This design was run with modified .lib files in place of the original ASAP7 PDK's. Gate delays, capacitances and power were changed (see the excerpt below), so these are not the results of the original ASAP7. The PDK's .lef, .gds and wire RC files are unchanged.

--- config.mk ---
export PLATFORM = asap7
export DESIGN_NAME = date_jump_ct
export DESIGN_NICKNAME = d
export VERILOG_FILES = /design/src/rtl/date_jump_ct.sv
export SDC_FILE = /design/constraint.sdc
export NUM_CORES = 1
export LEC_CHECK = 0
export BC_NLDM_LIB_FILES = /design/modified/asap7sc7p5t_AO_RVT_FF_nldm_211120.lib /design/modified/asap7sc7p5t_INVBUF_RVT_FF_nldm_220122.lib /design/modified/asap7sc7p5t_OA_RVT_FF_nldm_211120.lib /design/modified/asap7sc7p5t_SIMPLE_RVT_FF_nldm_211120.lib /design/modified/asap7sc7p5t_SEQ_RVT_FF_nldm_220123.lib
export BUFFER_PORTS_ARGS = -buffer_cell BUFx3_ASAP7_75t_R
export CAP_MARGIN = 0
export CORE_UTILIZATION = 55
export CORNER = BC
export CTS_CLUSTER_DIAMETER = 50
export CTS_CLUSTER_SIZE = 14
export DETAILED_ROUTE_END_ITERATION = 6
export PLACE_DENSITY = 0.79
export SLEW_MARGIN = 20
export SYNTH_ARGS = -nofsm -noshare
export SYNTH_HDL_FRONTEND = slang
export SYNTH_SLANG_ARGS = --single-unit
--- constraint.sdc ---
# times in ps, capacitances in fF
create_clock -name clk -period 260 [get_ports clk]
set_input_delay 26 -clock clk [delete_from_list [all_inputs] [get_ports clk]]
set_output_delay 26 -clock clk [all_outputs]
set_load 5 [all_outputs]
--- src/rtl/date_jump_ct.sv ---
// Month/day calendar counter with single-day steps, validated loads and a
// multi-cycle N-day jump that advances one day per clock.
module date_jump_ct #(
  parameter int NW = 9
) (
  input  logic          clk,
  input  logic          rst,
  input  logic          inc,
  input  logic          dec,
  input  logic          ld,
  input  logic [6:0]    ld_mo,
  input  logic [6:0]    ld_dy,
  input  logic          req,
  input  logic          dir,
  input  logic [NW-1:0] n_days,
  output logic [6:0]    mo,
  output logic [6:0]    dy,
  output logic          z_last,
  output logic          z_first,
  output logic          busy,
  output logic          done,
  output logic          yr_cy,
  output logic          yr_bw,
  output logic          ld_err
);

  typedef enum logic {IDLE, JUMP} state_t;

  state_t        state_q, state_d;
  logic [6:0]    mo_q, mo_d;
  logic [6:0]    dy_q, dy_d;
  logic          dir_q, dir_d;
  logic [NW-1:0] cnt_q, cnt_d;
  logic          done_q, done_d;
  logic          yr_cy_q, yr_cy_d;
  logic          yr_bw_q, yr_bw_d;
  logic          ld_err_q, ld_err_d;

  logic [6:0]    cur_len;
  logic [6:0]    fwd_mo, fwd_dy, bwd_mo, bwd_dy;
  logic          fwd_cy, bwd_bw;
  logic          ld_ok;

  function automatic logic [6:0] month_len(input logic [6:0] m);
    case (m)
      7'd1:                      month_len = 7'd28;
      7'd3, 7'd5, 7'd8, 7'd10:   month_len = 7'd30;
      default:                   month_len = 7'd31;
    endcase
  endfunction

  assign cur_len = month_len(mo_q);
  assign ld_ok   = (ld_mo < 7'd12) && (ld_dy < month_len(ld_mo));

  // Candidate next dates for one step in each direction, shared by IDLE and JUMP.
  always_comb begin
    fwd_mo = mo_q;
    fwd_dy = dy_q + 7'd1;
    fwd_cy = 1'b0;
    if (dy_q == cur_len - 7'd1) begin
      fwd_dy = 7'd0;
      fwd_mo = (mo_q == 7'd11) ? 7'd0 : mo_q + 7'd1;
      fwd_cy = (mo_q == 7'd11);
    end

    bwd_mo = mo_q;
    bwd_dy = dy_q - 7'd1;
    bwd_bw = 1'b0;
    if (dy_q == 7'd0) begin
      bwd_mo = (mo_q == 7'd0) ? 7'd11 : mo_q - 7'd1;
      bwd_dy = month_len(bwd_mo) - 7'd1;
      bwd_bw = (mo_q == 7'd0);
    end
  end

  always_comb begin
    state_d  = state_q;
    mo_d     = mo_q;
    dy_d     = dy_q;
    dir_d    = dir_q;
    cnt_d    = cnt_q;
    done_d   = 1'b0;
    yr_cy_d  = 1'b0;
    yr_bw_d  = 1'b0;
    ld_err_d = 1'b0;

    case (state_q)
      IDLE: begin
        if (ld) begin
          if (ld_ok) begin
            mo_d = ld_mo;
            dy_d = ld_dy;
          end else begin
            ld_err_d = 1'b1;
          end
        end else if (req) begin
          if (n_days == '0) begin
            done_d = 1'b1;
          end else begin
            state_d = JUMP;
            dir_d   = dir;
            cnt_d   = n_days;
          end
        end else if (inc && !dec) begin
          mo_d    = fwd_mo;
          dy_d    = fwd_dy;
          yr_cy_d = fwd_cy;
        end else if (dec && !inc) begin
          mo_d    = bwd_mo;
          dy_d    = bwd_dy;
          yr_bw_d = bwd_bw;
        end
      end
      JUMP: begin
        // Loads cannot be honoured mid-jump, so they are flagged rather than dropped silently.
        ld_err_d = ld;
        if (dir_q) begin
          mo_d    = fwd_mo;
          dy_d    = fwd_dy;
          yr_cy_d = fwd_cy;
        end else begin
          mo_d    = bwd_mo;
          dy_d    = bwd_dy;
          yr_bw_d = bwd_bw;
        end
        cnt_d = cnt_q - NW'(1);
        if (cnt_q == NW'(1)) begin
          state_d = IDLE;
          done_d  = 1'b1;
        end
      end
      default: state_d = IDLE;
    endcase
  end

  always_ff @(posedge clk) begin
    if (!rst) begin
      state_q  <= IDLE;
      mo_q     <= 7'd0;
      dy_q     <= 7'd0;
      dir_q    <= 1'b0;
      cnt_q    <= '0;
      done_q   <= 1'b0;
      yr_cy_q  <= 1'b0;
      yr_bw_q  <= 1'b0;
      ld_err_q <= 1'b0;
    end else begin
      state_q  <= state_d;
      mo_q     <= mo_d;
      dy_q     <= dy_d;
      dir_q    <= dir_d;
      cnt_q    <= cnt_d;
      done_q   <= done_d;
      yr_cy_q  <= yr_cy_d;
      yr_bw_q  <= yr_bw_d;
      ld_err_q <= ld_err_d;
    end
  end

  assign mo      = mo_q;
  assign dy      = dy_q;
  assign z_last  = (dy_q == cur_len - 7'd1);
  assign z_first = (dy_q == 7'd0);
  assign busy    = (state_q == JUMP);
  assign done    = done_q;
  assign yr_cy   = yr_cy_q;
  assign yr_bw   = yr_bw_q;
  assign ld_err  = ld_err_q;

endmodule

--- asap7_excerpts/config.mk ---
# Excerpt of asap7/config.mk
# A value set with ?= is a default, which the design's own settings replace.
export DONT_USE_CELLS          = *x1p*_ASAP7* *xp*_ASAP7*
export DONT_USE_CELLS          += SDF* ICG*
export IO_PLACER_H             ?= M4
export IO_PLACER_V             ?= M5
export PLACE_DENSITY ?= 0.60
export MIN_ROUTING_LAYER       ?= M2
export MIN_CLK_ROUTING_LAYER   ?= M4
export MAX_ROUTING_LAYER       ?= M7
--- asap7_excerpts/tech.lef ---
# Excerpt of asap7/lef/asap7_tech_1x_201209.lef
LAYER M2
  TYPE ROUTING ;
  DIRECTION HORIZONTAL ;
  WIDTH 0.018 ;
  PITCH 0.045 0.036 ;
END M2
LAYER M3
  TYPE ROUTING ;
  DIRECTION VERTICAL ;
  PITCH 0.036 ;
  WIDTH 0.018 ;
END M3
LAYER M4
  TYPE ROUTING ;
  DIRECTION HORIZONTAL ;
  PITCH 0.048 ;
  WIDTH 0.024 ;
END M4
LAYER M5
  TYPE ROUTING ;
  DIRECTION VERTICAL ;
  PITCH 0.048 ;
  WIDTH 0.024 ;
END M5
LAYER M6
  TYPE ROUTING ;
  DIRECTION HORIZONTAL ;
  PITCH 0.064 ;
  WIDTH 0.032 ;
END M6
LAYER M7
  TYPE ROUTING ;
  DIRECTION VERTICAL ;
  PITCH 0.064 ;
  WIDTH 0.032 ;
  TYPE ROUTING ;
  DIRECTION VERTICAL ;
END M7
# Excerpt of asap7/lef/asap7sc7p5t_28_R_1x_220121a.lef
SITE asap7sc7p5t
  CLASS CORE ;
  SIZE 0.054 BY 0.270 ;
END asap7sc7p5t
--- asap7_excerpts/setRC.tcl ---
# Excerpt of asap7/setRC.tcl
# Resistance in kohm and capacitance in fF, per um of wire. Final timing uses extracted values instead.
set_layer_rc -layer M2 -resistance 4.62311E-02 -capacitance 1.84542E-01
set_layer_rc -layer M3 -resistance 3.63251E-02 -capacitance 1.53955E-01
set_layer_rc -layer M4 -resistance 2.03083E-02 -capacitance 1.89434E-01
set_layer_rc -layer M5 -resistance 1.93005E-02 -capacitance 1.71593E-01
set_layer_rc -layer M6 -resistance 1.18619E-02 -capacitance 1.76146E-01
set_layer_rc -layer M7 -resistance 1.25311E-02 -capacitance 1.47030E-01
set_wire_rc -signal -resistance 3.23151E-02 -capacitance 1.73323E-01
set_wire_rc -clock -resistance 5.13971E-02 -capacitance 1.44549E-01
--- asap7_excerpts/modified/cells.lib ---
/* modified .lib: these are not the original PDK's values */
/* An excerpt, not the whole library; the values are the modified ones that the flow read. It holds,
   for a selection of cell families, the type with the most total area after synthesis. It also
   covers part of the worst setup path after synthesis. Delay tables are given for some arcs of that
   path, cut to the rows and columns near its slews and loads. Where several tables fit an arc's
   edges, the slowest sets its delay; tables that set no delay on this path are left out. Further
   tables are examples, with their first few index points only. All files have the units and
   conditions of the first. Everything else is left out. */
/* /design/modified/asap7sc7p5t_AO_RVT_FF_nldm_211120.lib (modified) */
library (asap7sc7p5t_AO_RVT_FF_nldm_211120) {
  delay_model : table_lookup;
  capacitive_load_unit (1,ff);
  leakage_power_unit : "1pW";
  time_unit : "1ps";
  voltage_unit : "1V";
  nom_voltage : 0.77;
  lu_table_template (delay_template_7x7_x1) {
    variable_1 : input_net_transition;
    variable_2 : total_output_net_capacitance;
  }
  cell (AO21x1_ASAP7_75t_R) {
    area : 0.08748;
    leakage_power () {
      value : 123.023;
    }
    pin (Y) {
      direction : output;
      function : "(A1 * A2) + (B)";
    }
    pin (A1) {
      direction : input;
      capacitance : 0.582808;
    }
    pin (A2) {
      direction : input;
      capacitance : 0.596123;
    }
    pin (B) {
      direction : input;
      capacitance : 0.596395;
    }
  }
  cell (AO32x1_ASAP7_75t_R) {
    area : 0.11664;
    pin (Y) {
      direction : output;
      function : "(A1 * A2 * A3) + (B1 * B2)";
      timing () {
        related_pin : "A1";
        timing_sense : positive_unate;
        timing_type : combinational;
        when : "(A2 * A3 * B1 * !B2)";
        cell_fall (delay_template_7x7_x1) {
          index_1 ("10, 20, 40");
          index_2 ("0.72, 1.44");
          values ( \
            "24.9503, 27.925", \
            "27.6204, 30.608", \
            "32.0389, 35.1334" \
          );
        }
      }
    }
    pin (A1) {
      direction : input;
      capacitance : 0.522577;
    }
    pin (A2) {
      direction : input;
      capacitance : 0.441553;
    }
    pin (A3) {
      direction : input;
      capacitance : 0.486401;
    }
    pin (B1) {
      direction : input;
      capacitance : 0.456754;
    }
    pin (B2) {
      direction : input;
      capacitance : 0.416504;
    }
  }
}
/* /design/modified/asap7sc7p5t_INVBUF_RVT_FF_nldm_220122.lib (modified) */
library (asap7sc7p5t_INVBUF_RVT_FF_nldm_211120) {
  lu_table_template (delay_template_7x7_x1) {
    variable_1 : input_net_transition;
    variable_2 : total_output_net_capacitance;
  }
  cell (BUFx2_ASAP7_75t_R) {
    area : 0.0729;
    leakage_power () {
      value : 191.353;
    }
    pin (Y) {
      direction : output;
      function : "A";
      timing () {
        related_pin : "A";
        timing_sense : positive_unate;
        timing_type : combinational;
        cell_rise (delay_template_7x7_x1) {
          index_1 ("5, 10, 20");
          index_2 ("1.44, 2.88");
          values ( \
            "12.833, 15.1458", \
            "14.375, 16.6819", \
            "17.1077, 19.4002" \
          );
        }
      }
    }
    pin (A) {
      direction : input;
      capacitance : 0.582812;
    }
  }
  cell (INVx1_ASAP7_75t_R) {
    area : 0.04374;
    leakage_power () {
      value : 54.1429;
    }
    pin (Y) {
      direction : output;
      function : "!A";
      timing () {
        related_pin : "A";
        timing_sense : negative_unate;
        timing_type : combinational;
        cell_fall (delay_template_7x7_x1) {
          index_1 ("20, 40, 80");
          index_2 ("5.76, 11.52");
          values ( \
            "22.7366, 36.8459", \
            "29.1574, 43.7704", \
            "38.1208, 56.7475" \
          );
        }
      }
    }
    pin (A) {
      direction : input;
      capacitance : 0.581159;
    }
  }
}
/* /design/modified/asap7sc7p5t_OA_RVT_FF_nldm_211120.lib (modified) */
library (asap7sc7p5t_OA_RVT_FF_nldm_211120) {
  lu_table_template (delay_template_7x7_x1) {
    variable_1 : input_net_transition;
    variable_2 : total_output_net_capacitance;
  }
  power_lut_template (power_template_7x7_x1) {
    variable_1 : input_transition_time;
    variable_2 : total_output_net_capacitance;
  }
  cell (OA21x2_ASAP7_75t_R) {
    area : 0.10206;
    leakage_power () {
      value : 204.82;
    }
    pin (Y) {
      direction : output;
      function : "(A1 * B) + (A2 * B)";
      timing () {
        related_pin : "A1";
        timing_sense : positive_unate;
        timing_type : combinational;
        cell_rise (delay_template_7x7_x1) {
          index_1 ("5, 10, 20");
          index_2 ("1.44, 2.88, 5.76");
          values ( \
            "11.3617, 13.2, 16.3488", \
            "12.4233, 14.262, 17.4084", \
            "14.4588, 16.2786, 19.4185" \
          );
        }
      }
      internal_power () {
        related_pin : "B";
        when : "(!A1 * A2)";
        rise_power (power_template_7x7_x1) {
          index_1 ("5, 10, 20");
          index_2 ("1.44, 2.88");
          values ( \
            "0.336072, 0.351625", \
            "0.32694, 0.34146", \
            "0.319578, 0.329969" \
          );
        }
      }
    }
    pin (A1) {
      direction : input;
      capacitance : 0.525603;
    }
    pin (A2) {
      direction : input;
      capacitance : 0.551216;
    }
    pin (B) {
      direction : input;
      capacitance : 0.540873;
    }
  }
}
/* /design/modified/asap7sc7p5t_SIMPLE_RVT_FF_nldm_211120.lib (modified) */
library (asap7sc7p5t_SIMPLE_RVT_FF_nldm_250407) {
  lu_table_template (delay_template_7x7) {
    variable_1 : input_net_transition;
    variable_2 : total_output_net_capacitance;
  }
  power_lut_template (power_template_7x7) {
    variable_1 : input_transition_time;
    variable_2 : total_output_net_capacitance;
  }
  cell (AND3x1_ASAP7_75t_R) {
    area : 0.08748;
    cell_leakage_power : 122.516;
    leakage_power () {
      value : 122.516;
    }
    pin (Y) {
      direction : output;
      function : "(A * B * C)";
      internal_power () {
        related_pin : "C";
        rise_power (power_template_7x7) {
          index_1 ("5, 10");
          index_2 ("0.72, 1.44");
          values ( \
            "0.680795, 0.699283", \
            "0.66072, 0.679009" \
          );
        }
      }
    }
    pin (A) {
      direction : input;
      capacitance : 0.731721;
    }
    pin (B) {
      direction : input;
      capacitance : 0.685941;
    }
    pin (C) {
      direction : input;
      capacitance : 0.722867;
    }
  }
  cell (AND5x1_ASAP7_75t_R) {
    area : 0.11664;
    pin (Y) {
      direction : output;
      function : "(A * B * C * D * E)";
      timing () {
        related_pin : "E";
        timing_sense : positive_unate;
        timing_type : combinational;
        cell_fall (delay_template_7x7) {
          index_1 ("5, 10");
          index_2 ("5.76, 11.52");
          values ( \
            "25.7874, 37.7869", \
            "27.3024, 39.3149" \
          );
        }
      }
    }
    pin (A) {
      direction : input;
      capacitance : 0.633675;
    }
    pin (B) {
      direction : input;
      capacitance : 0.583564;
    }
    pin (C) {
      direction : input;
      capacitance : 0.581981;
    }
    pin (D) {
      direction : input;
      capacitance : 0.58162;
    }
    pin (E) {
      direction : input;
      capacitance : 0.627654;
    }
  }
  cell (MAJx2_ASAP7_75t_R) {
    area : 0.13122;
    cell_leakage_power : 217.108;
    leakage_power () {
      value : 217.108;
    }
    pin (Y) {
      direction : output;
      function : "(A * B) + (A * C) + (B * C)";
      timing () {
        related_pin : "A";
        timing_sense : positive_unate;
        timing_type : combinational;
        cell_rise (delay_template_7x7) {
          index_1 ("5, 10, 20");
          index_2 ("1.44, 2.88");
          values ( \
            "13.5641, 15.6626", \
            "14.743, 16.8383", \
            "17.075, 19.164" \
          );
        }
      }
    }
    pin (A) {
      direction : input;
      capacitance : 0.633685;
    }
    pin (B) {
      direction : input;
      capacitance : 1.20067;
    }
    pin (C) {
      direction : input;
      capacitance : 1.03398;
    }
  }
  cell (NAND2x1_ASAP7_75t_R) {
    area : 0.08748;
    cell_leakage_power : 149.697;
    leakage_power () {
      value : 149.697;
    }
    pin (Y) {
      direction : output;
      function : "(!A) + (!B)";
    }
    pin (A) {
      direction : input;
      capacitance : 1.11135;
    }
    pin (B) {
      direction : input;
      capacitance : 1.11297;
    }
  }
  cell (NAND2x2_ASAP7_75t_R) {
    area : 0.1458;
    pin (Y) {
      direction : output;
      function : "(!A) + (!B)";
      timing () {
        related_pin : "A";
        timing_sense : negative_unate;
        timing_type : combinational;
        cell_rise (delay_template_7x7) {
          index_1 ("10, 20");
          index_2 ("2.88, 5.76");
          values ( \
            "13.3128, 17.9243", \
            "17.1462, 21.9573" \
          );
        }
      }
    }
    pin (A) {
      direction : input;
      capacitance : 2.16206;
    }
    pin (B) {
      direction : input;
      capacitance : 2.28841;
    }
  }
  cell (NOR2x1_ASAP7_75t_R) {
    area : 0.08748;
    cell_leakage_power : 51.8364;
    leakage_power () {
      value : 51.8364;
    }
    pin (Y) {
      direction : output;
      function : "(!A * !B)";
      timing () {
        related_pin : "A";
        timing_sense : negative_unate;
        timing_type : combinational;
        cell_rise (delay_template_7x7) {
          index_1 ("5, 10, 20");
          index_2 ("0.72, 1.44, 2.88");
          values ( \
            "8.58054, 10.9695, 15.642", \
            "10.1218, 12.587, 17.2829", \
            "12.1074, 15.0466, 20.2645" \
          );
        }
      }
    }
    pin (A) {
      direction : input;
      capacitance : 1.03497;
    }
    pin (B) {
      direction : input;
      capacitance : 1.04898;
    }
  }
  cell (OR3x1_ASAP7_75t_R) {
    area : 0.08748;
    cell_leakage_power : 109.938;
    leakage_power () {
      value : 109.938;
    }
    pin (Y) {
      direction : output;
      function : "(A) + (B) + (C)";
    }
    pin (A) {
      direction : input;
      capacitance : 0.529493;
    }
    pin (B) {
      direction : input;
      capacitance : 0.496681;
    }
    pin (C) {
      direction : input;
      capacitance : 0.523477;
    }
  }
  cell (OR3x2_ASAP7_75t_R) {
    area : 0.10206;
    pin (Y) {
      direction : output;
      function : "(A) + (B) + (C)";
      timing () {
        related_pin : "A";
        timing_sense : positive_unate;
        timing_type : combinational;
        cell_fall (delay_template_7x7) {
          index_1 ("10, 20");
          index_2 ("1.44, 2.88, 5.76");
          values ( \
            "23.4771, 26.3303, 30.9651", \
            "26.2707, 29.1179, 33.7451" \
          );
        }
      }
    }
    pin (A) {
      direction : input;
      capacitance : 0.530203;
    }
    pin (B) {
      direction : input;
      capacitance : 0.496639;
    }
    pin (C) {
      direction : input;
      capacitance : 0.52116;
    }
  }
  cell (XNOR2x2_ASAP7_75t_R) {
    area : 0.16038;
    cell_leakage_power : 172.889;
    leakage_power () {
      value : 172.889;
    }
    pin (Y) {
      direction : output;
      function : "(A * B) + (!A * !B)";
      timing () {
        related_pin : "A";
        timing_sense : non_unate;
        timing_type : combinational;
        cell_rise (delay_template_7x7) {
          index_1 ("5, 10");
          index_2 ("1.44, 2.88, 5.76");
          values ( \
            "26.3338, 29.2134, 34.3833", \
            "27.8012, 30.6876, 35.8524" \
          );
        }
      }
    }
    pin (A) {
      direction : input;
      capacitance : 0.919904;
    }
    pin (B) {
      direction : input;
      capacitance : 0.862189;
    }
  }
}
/* /design/modified/asap7sc7p5t_SEQ_RVT_FF_nldm_220123.lib (modified) */
library (asap7sc7p5t_SEQ_RVT_FF_nldm_220123) {
  lu_table_template (delay_template_7x7) {
    variable_1 : input_net_transition;
    variable_2 : total_output_net_capacitance;
  }
  power_lut_template (passive_power_template_7x1) {
    variable_1 : input_transition_time;
  }
  cell (DFFHQNx1_ASAP7_75t_R) {
    area : 0.2916;
    leakage_power () {
      value : 325.508;
    }
    pin (QN) {
      direction : output;
      function : "IQN";
      timing () {
        related_pin : "CLK";
        timing_sense : non_unate;
        timing_type : rising_edge;
        cell_rise (delay_template_7x7) {
          index_1 ("5, 10");
          index_2 ("2.88, 5.76");
          values ( \
            "52.7408, 64.0454", \
            "54.6495, 65.9795" \
          );
        }
      }
    }
    pin (CLK) {
      direction : input;
      capacitance : 0.428048;
      internal_power () {
        when : "(!D * !QN)";
        fall_power (passive_power_template_7x1) {
          index_1 ("5, 10");
          values ( \
            "0.94162, 0.934019" \
          );
        }
      }
    }
    pin (D) {
      direction : input;
      capacitance : 0.509507;
    }
    ff (IQN,IQNN) {
      clocked_on : "CLK";
      next_state : "!D";
    }
  }
}
The following results are with the modified .lib, not the original.
==> Word-level counts from Yosys, hierarchy flattened <==
Index checks and enable logic that the tools add are counted.
{ "word_totals": {"word_cells": 113, "register_bits": 29, "out_inout_bits": 21, "input_bits": 30} }
{ "op_classes": {"eq_ne": 24, "order_cmp": 2, "n_reduce_logical": 14, "bitwise_logic": 3, "n_mux": 54, "n_addsub": 7} }
{ "op_table": {"columns": ["cell", "count"], "rows": [
  ["2-to-1 mux 7 bit", 19],
  ["equality test 7 x 4 -> 1 bit, second input constant", 7],
  ["one-hot mux 7 bit (2 select lines)", 2],
  ["subtractor 7 x 1 -> 7 bit, second input constant", 4],
  ["2-to-1 mux 9 bit", 3],
  ["equality test 7 x 1 -> 1 bit, second input constant", 3],
  ["equality test 7 x 2 -> 1 bit, second input constant", 3],
  ["equality test 7 x 3 -> 1 bit, second input constant", 3],
  ["2-to-1 mux 1 bit", 21],
  ["one-hot mux 9 bit (2 select lines)", 1],
  ["adder 7 x 1 -> 7 bit, second input constant", 2],
  ["zero test 7 bit", 2],
  ["one-hot mux 2 bit (2 select lines)", 3],
  ["OR reduction 4 bit", 3],
  ["one-hot mux 1 bit (2 select lines)", 5],
  ["equality test 9 x 1 -> 1 bit, second input constant", 1],
  ["zero test 9 bit", 1],
  ["subtractor 9 x 1 -> 9 bit, second input constant", 1],
  ["equality test 7 bit", 1],
  ["< comparator 7 x 4 -> 1 bit, second input constant", 1],
  ["< comparator 7 bit", 1],
  ["inequality test 2 bit, second input constant", 3],
  ["inequality test 3 bit, second input constant", 2],
  ["AND reduction 3 bit", 2],
  ["5 further kinds", 10]
]} }

==> Longest topological paths before layout <==
{ "depth": {"ltp_word": 13, "ltp_mapped": 10, "ltp_nobuf": 8} }

==> Worst setup path before layout <==
No wires, ideal clock.
{ "synth_timing": {"path_kind": "reg-to-reg", "startpoint": "register mo_q[1] (netlist: mo[1])", "endpoint": "register mo_q[2] (netlist: mo[2])", "path_buffers": 0, "required_ps": 246.9, "setup_ps": 13.1, "synth_period_minus_slack_ps": 258.5, "slack_ps": 1.5, "arrival_time_ps": 245.4, "stages_incl_launch_ff": 9, "path_cell_list": "DFFHQNx1 > INVx1 > OR4x1 > AND5x1 > OR3x2 > NAND2x2 > INVx5 > AO32x1 > AO32x1"} }
{ "synth_between": {"elab_chain_cells": 10, "word_cells_on_any_way": 23, "classes_between": "add/sub (3); eq/ne (7); mux (11); reduce/logical (2)"} }
{ "synth_rtl": {"columns": ["item", "line_no", "source"], "rows": [
  ["start: declaration", "30", "logic [6:0] mo_q, mo_d;"],
  ["start signal: assignment", "149", "mo_q <= mo_d;"],
  ["equality test 7 x 2 -> 1 bit (tied with other cells)", "45", "case (m)"],
  ["OR reduction 4 bit", "45", null],
  ["one-hot mux 2 bit (2 select lines) *", "45", null],
  ["subtractor 7 x 1 -> 7 bit *", null, null],
  ["equality test 7 bit *", null, null],
  ["via z_last", "18", "output logic z_last,"],
  ["2-to-1 mux 7 bit *", "60", "if (dy_q == cur_len - 7'd1) begin"],
  ["2-to-1 mux 7 bit", "104", "end else if (inc && !dec) begin"],
  ["2-to-1 mux 7 bit", "96", "end else if (req) begin"],
  ["2-to-1 mux 7 bit", "89", "if (ld) begin"],
  ["one-hot mux 7 bit (2 select lines) *", "87", "case (state_q)"]
]} }
Mark *: on every way through the listed nets, which the timed path passes. The rest lies on a longest branch. The select of a mux whose other input is x is not followed.
A chain may end at the register's enable or synchronous reset.

==> Final worst setup path <==
{ "layout_timing": {"startpoint": "register mo_q[6] (netlist: mo[6])", "endpoint": "output z_last"} }
{ "layout_between": {"elab_chain_cells": 5, "word_cells_on_any_way": 9, "classes_between": "add/sub (1); eq/ne (6); mux (1); reduce/logical (1)"} }
{ "layout_rtl": {"columns": ["item", "line_no", "source"], "rows": [
  ["equality test 7 x 2 -> 1 bit (tied with other cells)", "45", null],
  ["OR reduction 4 bit", "45", null],
  ["one-hot mux 2 bit (2 select lines) *", "45", null],
  ["subtractor 7 x 1 -> 7 bit *", "162", "assign z_last = (dy_q == cur_len - 7'd1);"],
  ["equality test 7 bit *", "162", null],
  ["end: declaration", "18", null]
]} }
Every way passes the cells marked *; elsewhere a longest branch is shown, timed or not.

==> The excerpt's cells in the synthesized netlist <==
{ "synth_cells_by_type": {"columns": ["cell_type", "count", "area_um2"], "rows": [
  ["DFFHQNx1", 29, 8.456],
  ["OA21x2", 23, 2.347],
  ["AND3x1", 24, 2.100],
  ["AO21x1", 21, 1.837],
  ["AO32x1", 15, 1.750],
  ["BUFx2", 23, 1.677],
  ["NAND2x1", 18, 1.575],
  ["OR3x1", 17, 1.487],
  ["INVx1", 33, 1.443],
  ["NOR2x1", 14, 1.225],
  ["XNOR2x2", 7, 1.123],
  ["AND5x1", 8, 0.933],
  ["NAND2x2", 1, 0.146],
  ["MAJx2", 1, 0.131],
  ["OR3x2", 1, 0.102],
  ["other types (25)", 112, 12.816],
  ["total", 347, 39.147]
]} }

==> Slew, load and delay along the worst setup path after synthesis <==
No wires, ideal clock.
{ "synth_path_start": {"path_kind": "reg-to-reg", "launch_clk_at_ps": 0.0} }
{ "synth_path_arcs": {"columns": ["cell_type", "pins", "edges", "input_transition_ps", "fanout", "output_load_fF", "cell_delay_ps"], "rows": [
  ["DFFHQNx1", "CLK to QN", "rise to rise", 0.0, 5, 4.42, 56.9],
  ["INVx1", "A to Y", "rise to fall", 42.8, 3, 6.02, 30.4],
  ["OR4x1", "C to Y", "fall to fall", 39.8, 1, 0.61, 29.6],
  ["AND5x1", "E to Y", "fall to fall", 9.7, 2, 1.89, 19.1],
  ["OR3x2", "A to Y", "fall to fall", 11.2, 3, 3.56, 27.7],
  ["NAND2x2", "A to Y", "fall to rise", 15.6, 3, 3.72, 16.8],
  ["INVx5", "A to Y", "rise to fall", 21.6, 7, 8.83, 12.0],
  ["AO32x1", "A1 to Y", "fall to fall", 14.9, 1, 0.48, 25.3],
  ["AO32x1", "A3 to Y", "fall to fall", 9.6, 1, 0.51, 27.5]
]} }
{ "synth_path_end": {"arrival_time_ps": 245.4, "required_ps": 246.9, "slack_ps": 1.5} }

The following results are with the modified .lib, not the original.
==> flow_summary.json <==
{
  "die_w_um": 10.4,
  "grt.overflow.total": 0,
  "drt-total-wl_um": 930,
  "syn_area_um2": 39.1,
  "final.setup_skew_ps": 2.38,
  "setup_ws_ps": -5.12,
  "gp_congestion": 0.567,
  "dr.pass1.iters": 4,
  "multiInputGateArea_um2": 26.2,
  "wl_m2_um": 331,
  "cts_sinks": 29,
  "path_max_fanout": 5,
  "yosys_warnings": 1,
  "cp_data_arrival_time_ps": 239,
  "timing.final.crit_share": 1.02,
  "dieArea_um2": 109,
  "grt_setup_unrepaired": "true",
  "setup_violations": 1,
  "syn_to_final_growth_pct": 18.4,
  "hpwl_um": 715,
  "fmax_mhz": 3770,
  "synth-main-ff-cell": "DFFHQNx1",
  "startpoint_type": "register",
  "outcome": "finished, violations left",
  "max_cap_viol_count": 0,
  "h-tree-depth": 2,
  "p_leak_nw": 60.7,
  "seq_area_um2": 8.49,
  "die_h_um": 10.4,
  "n_fill_cell": 388,
  "initial_core_util": 0.577,
  "vias_per_cell": 7.62,
  "drtIter0Drc": 62,
  "diodes": 0,
  "syn_nets": 377,
  "worstPathRequired_ps": 234,
  "core_um2": 67.8,
  "drcViolationCount": 0,
  "dp.cells": 449,
  "r2r_slack_ps": 1,
  "io_buffer_count": 50,
  "syn_area_per_cell_um2": 0.113,
  "slew_headroom": 0.728,
  "crit_type": "register to primary output",
  "ys_ff_latch": 29,
  "routed.top_layer": "M5",
  "layout.nets": 434,
  "route.vias.total": 3545,
  "clk_latency_ps": 36,
  "tightest_slew_ps": 87.1,
  "fin_crit_ps": 265,
  "clkTransAtPathRegs_ps": 20,
  "ys_seq_area_frac": 0.216,
  "finalHoldViolCount": 0,
  "hp-class": "primary input to register",
  "hold_buffers": 0,
  "powerDensity_nw_per_um2": 16200,
  "final_antenna_net_count": 0,
  "clock_tree.root_cell": "BUFx2",
  "pin_count": 51,
  "wl_m3_um": 457,
  "drive_gt1_frac": 0.432,
  "ir_drop_v": 0.00390,
  "wl_per_cell_um": 2.00,
  "async_flop_share": 0,
  "grt_pass1_wl_mm": 1.48,
  "endpoint_kind": "primary output",
  "cts_tree": "built",
  "grt_max_degree": 33,
  "cts_made_buffers": 5,
  "fin_util": 0.684,
  "clock_path_buffers": 2,
  "slew_viol_final": 0,
  "globalRouteTotalUtil": 0.103,
  "violations": "setup timing",
  "final_cells": 465,
  "rows": 30,
  "grt_pass1_vias": 3216,
  "synthCells": 347,
  "synth_cell_type_count": 40,
  "m4_length_um": 112
}
cell families (layout without fill, tap and decap cells):
group	after synthesis	in the layout	synth area share
buf+inv	70	128	0.117
fa+ha+maj	1	1	0.00335
flops	29	29	0.216
xor+xnor	10	10	0.0413
simple gates	139	139	0.334
compound gates	98	98	0.288
critical path: stages (launching register included):
cell and delay [ps]:
DFFHQNx2 63, NAND3x1 21, OR4x1 28, AND5x1 20, OR3x2 30, NAND2x2 16
INVx5 7, BUFx6f 14
where the power goes:
part	internal (mW)	total [mW]	switching [mW]
Combinational	0.226	0.374	0.148
Clock	0.0661	0.123	0.0570
Sequential	0.242	0.255	0.0131
layout make-up:
type	instances	area share
multi-input combinational	248	0.566
sequential	29	0.183
timing repair buffer	83	0.162
inverter	37	0.0377
tap	60	0.0377
clock buffer	6	0.0116
clock inverter	2	0.00252
path summary, 6_finish.rpt:
path | to | cells past startpoint | start
worst max-delay path | z_last | 7 | mo[6]$_SDFFE_PN0P_
worst min-delay path | cnt_q[7]$_SDFFE_PN0P_ | 3 | n_days[7]
worst max register to register | mo[2]$_SDFFE_PN0P_ | 9 | mo[6]$_SDFFE_PN0P_
worst min register to register | dy[6]$_SDFFE_PN0P_ | 2 | dy[6]$_SDFFE_PN0P_
layout by cell type (no fill, tap or decap), types with 6 or more instances in the layout:
cell / synthesis / final
AND2x2: 21 / 21
AND3x1: 24 / 24
AND4x1: 12 / 12
AND5x1: 8 / 8
AO21x1: 21 / 21
AO221x1: 6 / 6
AO32x1: 15 / 15
BUFx3: 5 / 79
DFFHQNx1: 29 / 27
INVx1: 33 / 33
NAND2x1: 18 / 18
NOR2x1: 14 / 14
OA211x2: 13 / 13
OA21x2: 23 / 23
OR2x2: 6 / 6
OR3x1: 17 / 17
OR4x1: 12 / 12
XNOR2x2: 7 / 7
state kept, by name (all words and copies together) (netlist names):
name / cells
busy: 1
cnt_q: 9
dir_q: 1
done: 1
dy: 7
ld_err: 1
mo: 7
yr_bw: 1
yr_cy: 1
metal layers:
| metal | vias up | global-route usage |
|---|---|---|
| M1 | 1371 | - |
| M2 | 1855 | 0.235 |
| M3 | 279 | 0.212 |
| M4 | 40 | 0.0255 |
| M5 | 0 | 0.0269 |
| M6 | 0 | 0 |
| M7 | - | 0 |
synth_stat cells, types with 2 or more instances:
library cell	count	area (µm²)
INVx1	33	1.44
DFFHQNx1	29	8.46
AND3x1	24	2.10
BUFx2	23	1.68
OA21x2	23	2.35
AND2x2	21	1.84
AO21x1	21	1.84
NAND2x1	18	1.57
OR3x1	17	1.49
AO32x1	15	1.75
NOR2x1	14	1.22
OA211x2	13	1.52
AND4x1	12	1.22
OR4x1	12	1.22
AND5x1	8	0.933
XNOR2x2	7	1.12
AO221x1	6	0.875
OR2x2	6	0.525
AOI21x1	5	0.583
AOI22x1	5	0.729
BUFx3	5	0.437
BUFx6f	5	0.729
AOI211x1	4	0.700
INVx2	2	0.117
NOR3x1	2	0.321
OAI21x1	2	0.233
XOR2x2	2	0.321
what timing repair did:
action / CTS / global route
setup buffers: 7 / 1
gates resized for setup: 3 / 3
pin swaps: 5 / 2
endpoints found under the setup margin: 1 / 4
metrics by stage:
stage / hold WS (ps) / worst slack, ps / power [mW] / setup TNS (ps) / instance area [µm²]
finish: 3.12 / -5.12 / 0.752 / -5.12 / 46.3
global route: 1.17 / -12.8 / 0.767 / -17.3 / 46.3
CTS: 2.37 / -7.87 / 0.749 / -7.87 / 46.1
detailed placement: 44.5 / 1.66 / 0.626 / 0 / 44.8
global placement: 43.7 / 6.06 / 0.624 / 0 / 44.8
floorplan: 29.7 / 1.52 / 0.553 / 0 / 39.1
(Power assumes the default switching activity.)
